[src/rtl/morse_pkg.sv]
// Shared types and constants for the Morse player: FSM states, default divider
// and the S..Z symbol patterns (1 = LED on, MSB plays first).
package morse_pkg;

    typedef enum logic [1:0] {
        IDLE = 2'd0,
        PLAY = 2'd1,
        GAP  = 2'd2
    } state_t;

    // 50 MHz clock, 2 Hz unit rate.
    localparam int DEFAULT_TICK_DIV = 25000000;

    localparam logic [15:0] MORSE_S_TO_Z [0:7] = '{
        16'hA800,  // S  ...
        16'hE000,  // T  -
        16'hAE00,  // U  ..-
        16'hAB80,  // V  ...-
        16'hBB80,  // W  .--
        16'hEAE0,  // X  -..-
        16'hEBB8,  // Y  -.--
        16'hEEA0   // Z  --..
    };

endpackage

[src/rtl/morse_tick_gen.sv]
// Loadable down-counter producing a one-cycle tick every TICK_DIV enabled cycles.
// clear restarts the count at TICK_DIV-1; the counter reloads itself on each tick.
module morse_tick_gen
    import morse_pkg::*;
#(
    parameter int TICK_DIV = DEFAULT_TICK_DIV
) (
    input  logic clock,
    input  logic reset_n,
    input  logic clear,
    input  logic en,
    output logic tick
);

    localparam int CW = (TICK_DIV > 1) ? $clog2(TICK_DIV) : 1;
    localparam logic [CW-1:0] RELOAD = CW'(TICK_DIV - 1);

    logic [CW-1:0] count;

    // NOTE: sequential state uses non-blocking assignments so every flop samples
    // pre-edge values, independent of block ordering.
    always_ff @(posedge clock or negedge reset_n) begin
        if (!reset_n)
            count <= '0;
        else if (clear || tick)
            count <= RELOAD;
        else if (en)
            count <= count - 1'b1;
    end

    assign tick = en && (count == '0);

endmodule

[src/rtl/morse_player.sv]
// Parametrised Morse pattern player: start/busy/done handshake with stop, MSB-first
// onto led. Define MORSE_REPEAT_EN to enable looping with a GAP_UNITS silent gap.
module morse_player
    import morse_pkg::*;
#(
    parameter int PAT_W     = 16,
    parameter int TICK_DIV  = DEFAULT_TICK_DIV,
    parameter int GAP_UNITS = 7,
    parameter int LEN_W     = $clog2(PAT_W + 1)
) (
    input  logic             clock,
    input  logic             reset_n,
    input  logic             start,
    input  logic             stop,
    input  logic [PAT_W-1:0] pattern,
    input  logic [LEN_W-1:0] len,
    input  logic             repeat_en,
    output logic             led,
    output logic             busy,
    output logic             done
);

    localparam int GAP_W = $clog2(GAP_UNITS + 1);
    localparam int CNT_W = (LEN_W > GAP_W) ? LEN_W : GAP_W;

    state_t           state, next_state;
    logic [PAT_W-1:0] shreg;
    logic [CNT_W-1:0] unit_cnt;
    logic [LEN_W-1:0] len_clamped;
    logic             tick, accept, last_unit, done_d;

`ifdef MORSE_REPEAT_EN
    logic [PAT_W-1:0] pat_q;
    logic [CNT_W-1:0] len_q;
`else
    logic unused_repeat_en;
    assign unused_repeat_en = repeat_en;
`endif

    assign len_clamped = (len > LEN_W'(PAT_W)) ? LEN_W'(PAT_W) : len;
    assign accept      = (state == IDLE) && start && !stop;
    assign last_unit   = tick && (unit_cnt == CNT_W'(1));

    morse_tick_gen #(.TICK_DIV(TICK_DIV)) u_tick (
        .clock   (clock),
        .reset_n (reset_n),
        .clear   (accept),
        .en      (state != IDLE),
        .tick    (tick)
    );

    always_ff @(posedge clock or negedge reset_n) begin
        if (!reset_n)
            state <= IDLE;
        else
            state <= next_state;
    end

    // NOTE: every combinational output gets a default first so no path leaves it
    // unassigned, which would otherwise infer a latch.
    always_comb begin
        next_state = state;
        done_d     = 1'b0;
        case (state)
            IDLE: begin
                if (accept) begin
                    if (len_clamped != '0)
                        next_state = PLAY;
                    else
                        done_d = 1'b1;
                end
            end
            PLAY: begin
                if (stop) begin
                    next_state = IDLE;
                end else if (last_unit) begin
                    done_d = 1'b1;
`ifdef MORSE_REPEAT_EN
                    next_state = repeat_en ? GAP : IDLE;
`else
                    next_state = IDLE;
`endif
                end
            end
`ifdef MORSE_REPEAT_EN
            GAP: begin
                if (stop)
                    next_state = IDLE;
                else if (last_unit)
                    next_state = PLAY;
            end
`endif
            default: next_state = IDLE;
        endcase
    end

    // unit_cnt counts remaining pattern units in PLAY and remaining silent units in GAP.
    always_ff @(posedge clock or negedge reset_n) begin
        if (!reset_n) begin
            shreg    <= '0;
            unit_cnt <= '0;
            done     <= 1'b0;
        end else begin
            done <= done_d;
            if (accept) begin
                shreg    <= pattern;
                unit_cnt <= CNT_W'(len_clamped);
`ifdef MORSE_REPEAT_EN
            end else if (state == PLAY && next_state == GAP) begin
                unit_cnt <= CNT_W'(GAP_UNITS);
            end else if (state == GAP && next_state == PLAY) begin
                shreg    <= pat_q;
                unit_cnt <= len_q;
`endif
            end else if (tick) begin
                shreg    <= shreg << 1;
                unit_cnt <= unit_cnt - 1'b1;
            end
        end
    end

`ifdef MORSE_REPEAT_EN
    always_ff @(posedge clock or negedge reset_n) begin
        if (!reset_n) begin
            pat_q <= '0;
            len_q <= '0;
        end else if (accept) begin
            pat_q <= pattern;
            len_q <= CNT_W'(len_clamped);
        end
    end
`endif

    assign led  = (state == PLAY) && shreg[PAT_W-1];
    assign busy = (state != IDLE);

endmodule

[config.mk]
export PLATFORM = asap7
export DESIGN_NAME = morse_player
export DESIGN_NICKNAME = d
export VERILOG_FILES = /design/src/rtl/morse_pkg.sv /design/src/rtl/morse_tick_gen.sv /design/src/rtl/morse_player.sv
export SDC_FILE = /design/constraint.sdc
export NUM_CORES = 1
export LEC_CHECK = 0
export ABC_AREA = 1
export BUFFER_PORTS_ARGS = -buffer_cell BUFx2_ASAP7_75t_R
export CORE_ASPECT_RATIO = 0.9
export CORE_MARGIN = 1.5
export CORE_UTILIZATION = 40
export CORNER = TC
export DETAILED_ROUTE_END_ITERATION = 7
export SLEW_MARGIN = 0
export SYNTH_ARGS = -nofsm -noshare
export SYNTH_HDL_FRONTEND = slang
export SYNTH_HIERARCHICAL = 1
export SYNTH_MINIMUM_KEEP_SIZE = 0
export SYNTH_SLANG_ARGS = --single-unit
[constraint.sdc]
# times in ps, capacitances in fF
create_clock -name clock -period 510 [get_ports clock]
set_clock_uncertainty 20 [all_clocks]
set_input_delay 25.5 -clock clock [delete_from_list [all_inputs] [get_ports clock]]
set_output_delay 25.5 -clock clock [all_outputs]
set_load 1 [all_outputs]
Word level (Yosys, flattened, before mapping)
Cells that the tools add are included.
Widths: inputs -> output; s select.

cells by class
  $add $sub $neg = 2
  magnitude comparators = 1
  equal/unequal tests = 5
  multiplexer cells = 17
  reductions and logical operators = 14

operators with widths
  kind                   number
  $mux 25                2
  $mux 16                2
  $logic_not 25->1       1
  $sub 25x1->25 const B  1
  $mux 5                 3
  $mux 2                 4
  $reduce_bool 2->1      3
  $eq 5x1->1 const B     1
  $gt 5x5->1 const B     1
  $logic_and 1x1->1      5
  $reduce_bool 5->1      1
  $sub 5x1->5 const B    1
  $mux 1                 4
  $ne 2x1->1 const B     2
  $pmux 2 s2             1
  $ne 3x3->1 const B     1
  $reduce_and 3->1       1
  $eq 2x1->1 const B     1
  $logic_not 2->1        1
  $pmux 1 s2             1
  $logic_not 1->1        1
  $logic_or 1x1->1       1

storage, ports and cells
  flip-flop bits (word level) = 49
  input port bits = 26
  output and inout port bits = 3
  logic and storage cells = 44

Longest topological paths before layout
Gate-level depths: netlist of run 1.

  depth in word-level cells = 6
  gate-level depth with buffers = 10
  depth with buffers taken out = 9

Hierarchy
Netlist of run 1, hierarchy kept.

modules (own cells, without submodules)
  module          times used  cells each  area each (um^2)  seq. area each (um^2)
  morse_tick_gen  1           190         24.786            9.477
  morse_player    1           168         22.337            8.719

Worst setup path after synthesis of run 1
No wires, ideal clock.

  kind = register to register
  from = register state[0]
  to = register u_tick.count[13]
  library setup time = 27.7 ps
  arrival = 326.8 ps
  required time = 462.3 ps
  slack = 135.5 ps
  stages on the path, launching flop included = 11
  path buffers = 1
  clock period less this slack = 374.5 ps
  cells stage by stage = DFFASRHQNx1 NAND2x2 NOR2x2 BUFx3 NOR2x1 INVx1 NAND3x1 NOR2x1 INVx1 NAND2x1 NAND3x1

on the way
  word-level cells in the longest chain between the ends = 5
  elaborated cells on any way between the ends = 8
  classes of those cells = mux: 1; reduce/logical: 7

ends and longest elaborated chain
  item                                          line                  source
  start, declared                               morse_player.sv:26    state_t state, next_state;
  start signal, assigned                        morse_player.sv:56    state <= next_state;
  $logic_not 2->1 *                             morse_player.sv:41    assign accept = (state == IDLE) && start && !stop;
  $logic_and 1x1->1 * (2 in a row)              morse_player.sv:41
  named net accept                              morse_player.sv:30    logic tick, accept, last_unit, done_d;
  $logic_or 1x1->1 *                            morse_tick_gen.sv:25  else if (clear || tick)
  $mux 25 or $reduce_bool 2->1 (tied branches)  n/a
  end signal, assigned                          morse_tick_gen.sv:28  count <= count - 1'b1;
  end, declared                                 morse_tick_gen.sv:18  logic [CW-1:0] count;

The timed path passes the listed nets; every way through them passes the cells marked *.
A chain may end at the register's enable or synchronous reset.

Worst setup path in the final report of run 1
  from = register state[0]
  to = register shreg[14]

on the way
  elaborated cells on any way between the ends = 7
  classes of those cells = mux: 1; reduce/logical: 6

RTL lines
  item                                line                  source
  $reduce_bool 2->1                   morse_player.sv:48    .en (state != IDLE),
  $logic_and 1x1->1                   morse_tick_gen.sv:31  assign tick = en && (count == '0);
  named net tick                      morse_player.sv:30
  $reduce_bool 2->1 (no source line)  n/a
  end signal, assigned                morse_player.sv:106   shreg <= pattern;
  end signal, assigned                morse_player.sv:116   shreg <= shreg << 1;
  end, declared                       morse_player.sv:27    logic [PAT_W-1:0] shreg;

The timed path passes the listed nets, and every way through them passes these cells.

==> reports/metrics.yaml, run 1 <==
synth_top_area_cell: "DFFASRHQNx1"
cpLargestDelayFamily: "simple AND/OR/NAND/NOR gates"
relSlewSlack: 0.289
outcome: "completed"
synth_ff_type: "DFFASRHQNx1"
dp_cells: 502
setup.worst_path.start: "state[0]"
min_period_ps: 415
crit_path_top_delay_cell: "DFFASRHQNx1"
worst_slew_pin_slew_ps: 227
hold_violations: 0
wire_per_inst_um: 1.47
timing.hold.ws_ps: 1.17
fp-row-count: 37
grt_max_degree: 49
synth.area.top_cells: "DFFASRHQNx1 39%, NAND2x1 14%, NOR2x1 7.2%"
synth_cells: 358
fp.coreArea_um2: 114
ff2ff_path_depth: 8
vias_per_cell: 5.66
die_area_um2: 192
clk_pin_slew_ps: 27
cts_setup_buffers: 0
crit_end: "shreg[14]"
place_ws_ps: 96.2
synth_warnings: 33
synth_seq_area_share: 0.386
instances_no_fill: 556
drt-total-wl_um: 816
grt_pass1_vias: 3133
gp_congestion: 0.515
dpl_cell_area_um2: 52.6
leakage_nw: 39.7
r2r-start: "state[0]"
root_buffer: "BUFx4"
syn_area_per_cell_um2: 0.132
maxCapViolCount: 0
startpoint_type: "register"
nNetsFinal: 507
power.density_nw_per_um2: 4710
cts_tree: "built"
die_h_um: 13.3
power.total_uw: 268
num_antenna_cells: 0
max_stage_delay_ps: 85
seq_power_share: 0.454
worstPathCellList: "INVx1 > AND4x1 > AND3x1 > AND3x1 > INVx1 > NOR2x2 > NAND2x1 > NAND2x2"
fin_tns_setup_ps: 0
grt_pass1_wl_um: 1400
crit_required_ps: 531
clock_latency_ps: 58
finalCritPeriodShare: 0.814
remaining_drc_errors: 0
power_switching_uw: 95.8
area_delta_synth_final_pct: 20.7
ir_drop_mv: 1.96
combPwrFrac: 0.291
first_pass_iters: 2
worst-path-buf-inv: 2
intPower_uw: 172
vias: 3147
synth_area_um2: 47.1
fmax_mhz: 2410
synth_cell_types: 27
drt_iter0_drc: 17
start_util: 0.414
grt_usage: 0.0542
power_frac_clock: 0.255
port_buffers: 27
clockBufferDepth: 2
layout_setup_ws_ps: 95.1
ys_ff_latch: 48
yosysTopAreaCellShare: 0.386
finalInstanceArea_um2: 56.9
slew_viol_final: 0
synth_top_cells_by_count: "75 x NAND2x1, 56 x INVx1, 48 x DFFASRHQNx1, 39 x NOR2x1, 26 x AND2x2"
cts_resized: 0
numCtsBuffers: 5
async_reset_ff_frac: 1.00
hold_start: "stop"
cts_max_level: 2
clock_sinks: 48
r2r_end: "shreg[14]"
hpwlAfterDp_um: 578
critPathMaxFanout: 16
fp.dieW_um: 14.4
finalSetupViolCount: 0
io_pins: 29
drive_gt1_frac: 0.280
grt-ovfl-total: 0
hp-class: "primary input to register"
crit_arrival_ps: 436
reg2reg_slack_ps: 95
ant_nets: 0
rsz0062_at_grt: "no"
cp.depth: 8
final_util: 0.500
hold_buffers: 46
cp-end-kind: "register"
yosys.cell_count.top_type: "NAND2x1"
swShare: 0.358
critical_path_class: "register to register"
-- worst min-delay path, stage by stage --
cell and delay, ps:
BUFx2 17, INVx1 11, NAND2x1 14, OAI22x1 10, BUFx2 18
-- cells in the final DEF, fill, tap and decap left out, drive strengths merged --
| master | n |
|---|---|
| AND5 | 1 |
| AND3 | 5 |
| NOR2 | 45 |
| DFFASRHQN | 48 |
| NOR3 | 3 |
| AND4 | 4 |
| OAI21 | 13 |
| AO21 | 5 |
| XOR2 | 2 |
| NAND3 | 15 |
| XNOR2 | 1 |
| NAND2 | 87 |
| TIEHI | 48 |
| OA21 | 3 |
| AO22 | 1 |
| INV | 58 |
| AND2 | 26 |
| AOI21 | 25 |
| OR3 | 8 |
| BUF | 82 |
| OAI22 | 1 |
| OR4 | 1 |
-- per-layer routing --
| metal | wire length [um] | vias up | GRT usage |
|---|---|---|---|
| M1 | - | 1301 | - |
| M2 | 357 | 1744 | 0.128 |
| M3 | 400 | 74 | 0.108 |
| M4 | 31 | 28 | 0.0131 |
| M5 | 28 | 0 | 0.0157 |
| M6 | 0 | 0 | 0 |
| M7 | 0 | - | 0 |
-- power by group through the flow --
stage               logic [mW]  clock network [mW]  registers, mW
floorplan               0.0613                   0          0.123
global placement        0.0708                   0          0.125
detailed placement      0.0713                   0          0.124
CTS                     0.0783              0.0694          0.122
global route            0.0826              0.0733          0.123
finish                  0.0780              0.0682          0.121
-- logic make-up (layout without fill, tap and decap cells) --
family | Yosys count | in the layout | synth area share
other | 2 | 48 | 0.00186
AOI/OAI and AO/OA | 48 | 48 | 0.116
DFF | 48 | 48 | 0.386
xor gates and xnor gates | 3 | 3 | 0.0102
buffers and inverters | 62 | 140 | 0.0715
and+or+nand+nor | 195 | 195 | 0.414
-- area by class of cell --
class                           instances  area [um2]
Tap cell                               74        2.16
Tie cell                               48        2.10
Timing Repair Buffer                   75        5.50
Sequential cell                        48        18.2
Clock inverter                          1      0.0729
Fill cell                             616        56.9
Inverter                               57        2.52
Clock buffer                            7       0.860
Multi-Input combinational cell        246        25.5
-- worst min path at each step --
stage	end	slack (ps)	cells after the start
6_report	done	1	5
5_1_grt	done	2	5
4_1_cts	done	0.4	5
3_5_place_dp	shreg[0]	32	2
3_3_place_gp	shreg[0]	32	2
2_1_floorplan	done	-16	0
-- flip-flops by register name, summed over array words and instances (netlist names) --
signal,flops
u_tick/count,25
shreg,16
unit_cnt,5
done,1
state,1
Power figures use the tool's default switching activity.
==> run 2: changes to the inputs <==
- clock period: 510 -> 390 ps (I/O delays scaled with it)
==> reports/metrics.yaml, run 2 (synthesized netlist as in run 1, its figures left out) <==
finalSetupViolCount: 0
most-common-layout-cells: "78 x BUFx2, 75 x NAND2x1, 56 x INVx1, 48 x DFFASRHQNx1, 48 x TIEHIx1"
clock_sinks: 48
crit_arrival_ps: 400
finalCritPeriodShare: 0.934
n_fill_cell: 628
regMostFlops: "u_tick/count"
drive_gt1_frac: 0.290
cpLargestDelayFamily: "simple AND/OR/NAND/NOR gates"
fmax_mhz: 2750
worst-path-buf-inv: 3
remaining_drc_errors: 0
finalInstanceArea_um2: 57.4
reg2reg_slack_ps: 26
ant_nets: 0
grt_pass1_wl_um: 1400
mostFrequentLayoutCell: "BUFx2"
die_h_um: 13.3
worst_slew_pin_slew_ps: 220
hpwlAfterDp_um: 588
crit_path_top_delay_cell: "DFFASRHQNx1"
fp-row-count: 37
leakage_nw: 40.5
startpoint_type: "register"
largest_reg_flops: 25
clk_pin_slew_ps: 27
die_area_um2: 192
timing.hold.ws_ps: -1.34
area_delta_synth_final_pct: 21.8
fp.dieW_um: 14.4
fp.coreArea_um2: 114
largestRegisters: "u_tick/count: 25 flops, shreg: 16 flops, unit_cnt: 5 flops"
min_period_ps: 364
drt-total-wl_um: 827
first_pass_iters: 4
drt_iter0_drc: 65
slew_viol_final: 0
critical_path_class: "register to register"
vias_per_cell: 5.75
io_pins: 29
ff_latch_area_um2: 18.2
cp-end-kind: "register"
root_buffer: "BUFx4"
gp_congestion: 0.538
grt_pass1_vias: 3135
start_util: 0.414
place_ws_ps: 27.8
maxCapViolCount: 0
outcome: "finished with violations"
final_util: 0.504
grt_max_degree: 49
critPathMaxFanout: 18
hold_violations: 9
ir_drop_mv: 2.04
multiInputGateArea_um2: 25.5
dp_cells: 504
cts_tree: "built"
port_buffers: 27
fin_tns_setup_ps: 0
instances_no_fill: 563
vias: 3240
wire_per_inst_um: 1.47
crit_required_ps: 426
rsz0062_at_grt: "no"
nNetsFinal: 514
relSlewSlack: 0.312
power.density_nw_per_um2: 6120
worstPathCellList: "NAND2x1 > INVx1 > AND5x1 > AND3x1 > BUFx3 > NOR2x2 > AO22x2 > BUFx2"
grt-ovfl-total: 0
grt_usage: 0.0549
cts_setup_buffers: 0
clockBufferDepth: 2
numCtsBuffers: 5
num_antenna_cells: 0
failed_checks: "negative hold slack"
layout_setup_ws_ps: 25.8
clock_latency_ps: 59
dpl_cell_area_um2: 52.8
max_stage_delay_ps: 73
hp-class: "primary input to async pin"
cts_max_level: 2
[run 2: changes by cell type in the layout (fill, tap and decap cells not counted), sizes merged]
cell | before | now
BUF | 82 | 89
[run 2: final timing paths]
path | from | to | cells after the start
worst max-delay path | u_tick/count[3] | shreg[0] | 8
worst min-delay path | reset_n | u_tick/count[18] | 2
worst max register to register | u_tick/count[3] | shreg[0] | 8
worst min register to register | u_tick/count[14] | u_tick/count[14] | 3
max in group asynchronous | reset_n | u_tick/count[3] | 2
min in group clock | len[2] | unit_cnt[2] | 6
[run 2: metrics by stage]
stage | power [mW] | hold slack (ps)
3_3_place_gp | 0.256 | 25.6
6_report | 0.351 | -1.34
3_5_place_dp | 0.257 | 25.7
2_1_floorplan | 0.241 | -21.7
5_1_grt | 0.365 | 2.51
4_1_cts | 0.354 | 0.647
[run 2: final cells by class]
class | instances | share of cell area
sequential | 48 | 0.317
tap | 74 | 0.0376
clock inverter | 1 | 0.00127
clock buffer | 7 | 0.0150
multi-input combinational | 246 | 0.444
inverter | 57 | 0.0439
tie | 48 | 0.0366
timing repair buffer | 82 | 0.105
[run 2: timing repair]
item | in CTS | in global routing
hold endpoints to repair | 71 | 0
hold buffers | 51 | 0
resized for setup | 0 | 0
[run 2: per-layer routing]
| layer | global-route usage | vias to the layer above | part of all wire | wire [um] |
|---|---|---|---|---|
| M7 | 0 | - | 0 | 0 |
| M6 | 0 | 0 | 0 | 0 |
| M5 | 0.0163 | 0 | 0.030 | 25 |
| M4 | 0.0141 | 28 | 0.045 | 37 |
| M3 | 0.110 | 106 | 0.49 | 409 |
| M2 | 0.127 | 1791 | 0.43 | 355 |
| M1 | - | 1315 | - | - |
[run 2: report_power, final]
group | switching [mW] | total, mW | internal [mW]
combinational | 0.0605 | 0.103 | 0.0429
sequential | 0.0174 | 0.159 | 0.141
clock | 0.0478 | 0.0893 | 0.0415
[run 2: worst register-to-register path: stages (launching register included)]
cell         delay [ps]
DFFASRHQNx1          73
NAND2x1              23
INVx1                27
AND5x1               46
AND3x1               31
BUFx3                27
NOR2x2               43
AO22x2               52
BUFx2                19
==> run 3: changes to the inputs <==
- CELL_PAD_IN_SITES_DETAIL_PLACEMENT: default -> 1
- CELL_PAD_IN_SITES_GLOBAL_PLACEMENT: default -> 1
- CTS_CLUSTER_SIZE: default -> 25
- PLACE_DENSITY_LB_ADDON: default -> 0.1
==> reports/metrics.yaml, run 3 (synthesized netlist as in run 1, its figures left out) <==
port_buffers: 27
crit_arrival_ps: 403
layout_setup_ws_ps: 24.4
num_antenna_cells: 0
clock_latency_ps: 60
relSlewSlack: 0.346
vias_per_cell: 5.67
fp.dieW_um: 14.4
cts_max_level: 2
startpoint_type: "register"
cts_resized: 0
fmax_mhz: 2730
grt_pass1_vias: 3334
intPower_uw: 213
regMostFlops: "u_tick/count"
area_delta_synth_final_pct: 23.2
place_ws_ps: 12.2
power_switching_uw: 132
die_area_um2: 192
max_stage_delay_ps: 76
grt-ovfl-total: 0
worst_slew_pin_slew_ps: 209
power.density_nw_per_um2: 5950
drt-total-wl_um: 927
numCtsBuffers: 5
most-common-layout-cells: "81 x BUFx2, 75 x NAND2x1, 56 x INVx1, 48 x DFFASRHQNx1, 48 x TIEHIx1"
hold_start: "len[4]"
swShare: 0.383
combPwrFrac: 0.307
crit_path_top_delay_cell: "DFFASRHQNx1"
ff2ff_path_depth: 8
remaining_drc_errors: 0
crit_required_ps: 427
grt_usage: 0.0619
clk_pin_slew_ps: 30
final_util: 0.510
fp-row-count: 37
io_pins: 29
rsz0062_at_grt: "no"
r2r_end: "shreg[0]"
hold_violations: 0
reg2reg_slack_ps: 24
ir_drop_mv: 1.86
leakage_nw: 41.7
grt_max_degree: 44
vias: 3244
fp.coreArea_um2: 114
die_h_um: 13.3
clock_sinks: 48
gp_congestion: 0.504
largestRegisters: "u_tick/count: 25 flops, shreg: 16 flops, unit_cnt: 5 flops"
cpLargestDelayFamily: "simple AND/OR/NAND/NOR gates"
clockBufferDepth: 2
drt_iter0_drc: 28
r2r-start: "u_tick/count[3]"
mostFrequentLayoutCell: "BUFx2"
finalCritPeriodShare: 0.938
hp-class: "primary input to register"
ff_latch_area_um2: 18.2
slew_viol_final: 0
min_period_ps: 366
worst-path-buf-inv: 3
root_buffer: "BUFx4"
cts_tree: "built"
maxCapViolCount: 0
finalSetupViolCount: 0
nNetsFinal: 523
n_fill_cell: 828
first_pass_iters: 3
hpwlAfterDp_um: 638
worstPathCellList: "NAND2x1 > INVx1 > AND5x1 > AND3x1 > BUFx3 > NOR2x2 > AO22x2 > BUFx2"
cp-end-kind: "register"
outcome: "completed"
seq_power_share: 0.460
critical_path_class: "register to register"
min_to: "unit_cnt[4]"
min_path_cells: 6
grt_pass1_wl_um: 1550
power.total_uw: 345
multiInputGateArea_um2: 25.5
drive_gt1_frac: 0.303
ant_nets: 0
timing.hold.ws_ps: 0.629
start_util: 0.414
largest_reg_flops: 25
wire_per_inst_um: 1.62
fin_tns_setup_ps: 0
power_frac_clock: 0.233
critPathMaxFanout: 18
run 3: routing by layer:
layer	global-route usage	vias to the layer above	routed length [um]	part of all wire
M1	-	1333	-	-
M2	0.135	1810	380	0.41
M3	0.136	76	494	0.53
M4	0.0133	25	28	0.030
M5	0.0153	0	23	0.025
M6	0	0	0	0
M7	0	-	0	0
run 3: metrics by stage:
stage	instances	instance area, um2
detailed placement	504	52.8
CTS	566	57.5
global placement	504	52.8
floorplan	404	49.1
finish	572	58.1
global route	572	58.1
run 3: worst min-delay path, delay by kind of cell:
kind	cells	cell delay, ps
and+or+nand+nor	1	14
AOI/OAI and AO/OA	2	16
buffers and inverters	3	48
run 3: what timing repair did:
item                                   4_1_cts  5_1_grt
endpoints found under the hold margin       71        0
setup endpoints to repair                    0        6
hold buffers                                54        0
setup buffers                                0        6
run 3: power groups by stage:
stage	Sequential (mW)	Combinational (mW)	Clock, mW
floorplan	0.161	0.0801	0
global placement	0.163	0.0935	0
detailed placement	0.163	0.0942	0
CTS	0.159	0.105	0.0828
global route	0.160	0.113	0.0868
finish	0.159	0.106	0.0805
run 3: cell type report:
class | instances | share of cell area
multi-input cells | 246 | 0.439
flip-flops and latches | 48 | 0.313
repair buffers | 91 | 0.118
inverters | 57 | 0.0434
well taps | 74 | 0.0372
tie cells | 48 | 0.0362
clock buffers | 5 | 0.00879
clock inverters | 3 | 0.00477
run 3: worst max-delay path by stage:
stage / start / end / depth (start not counted)
finish: u_tick/count[3] / shreg[0] / 8
global route: u_tick/count[2] / unit_cnt[3] / 9
CTS: state[0] / shreg[6] / 8
detailed placement: state[0] / shreg[13] / 8
global placement: state[0] / shreg[2] / 8
floorplan: state[0] / u_tick/count[13] / 10
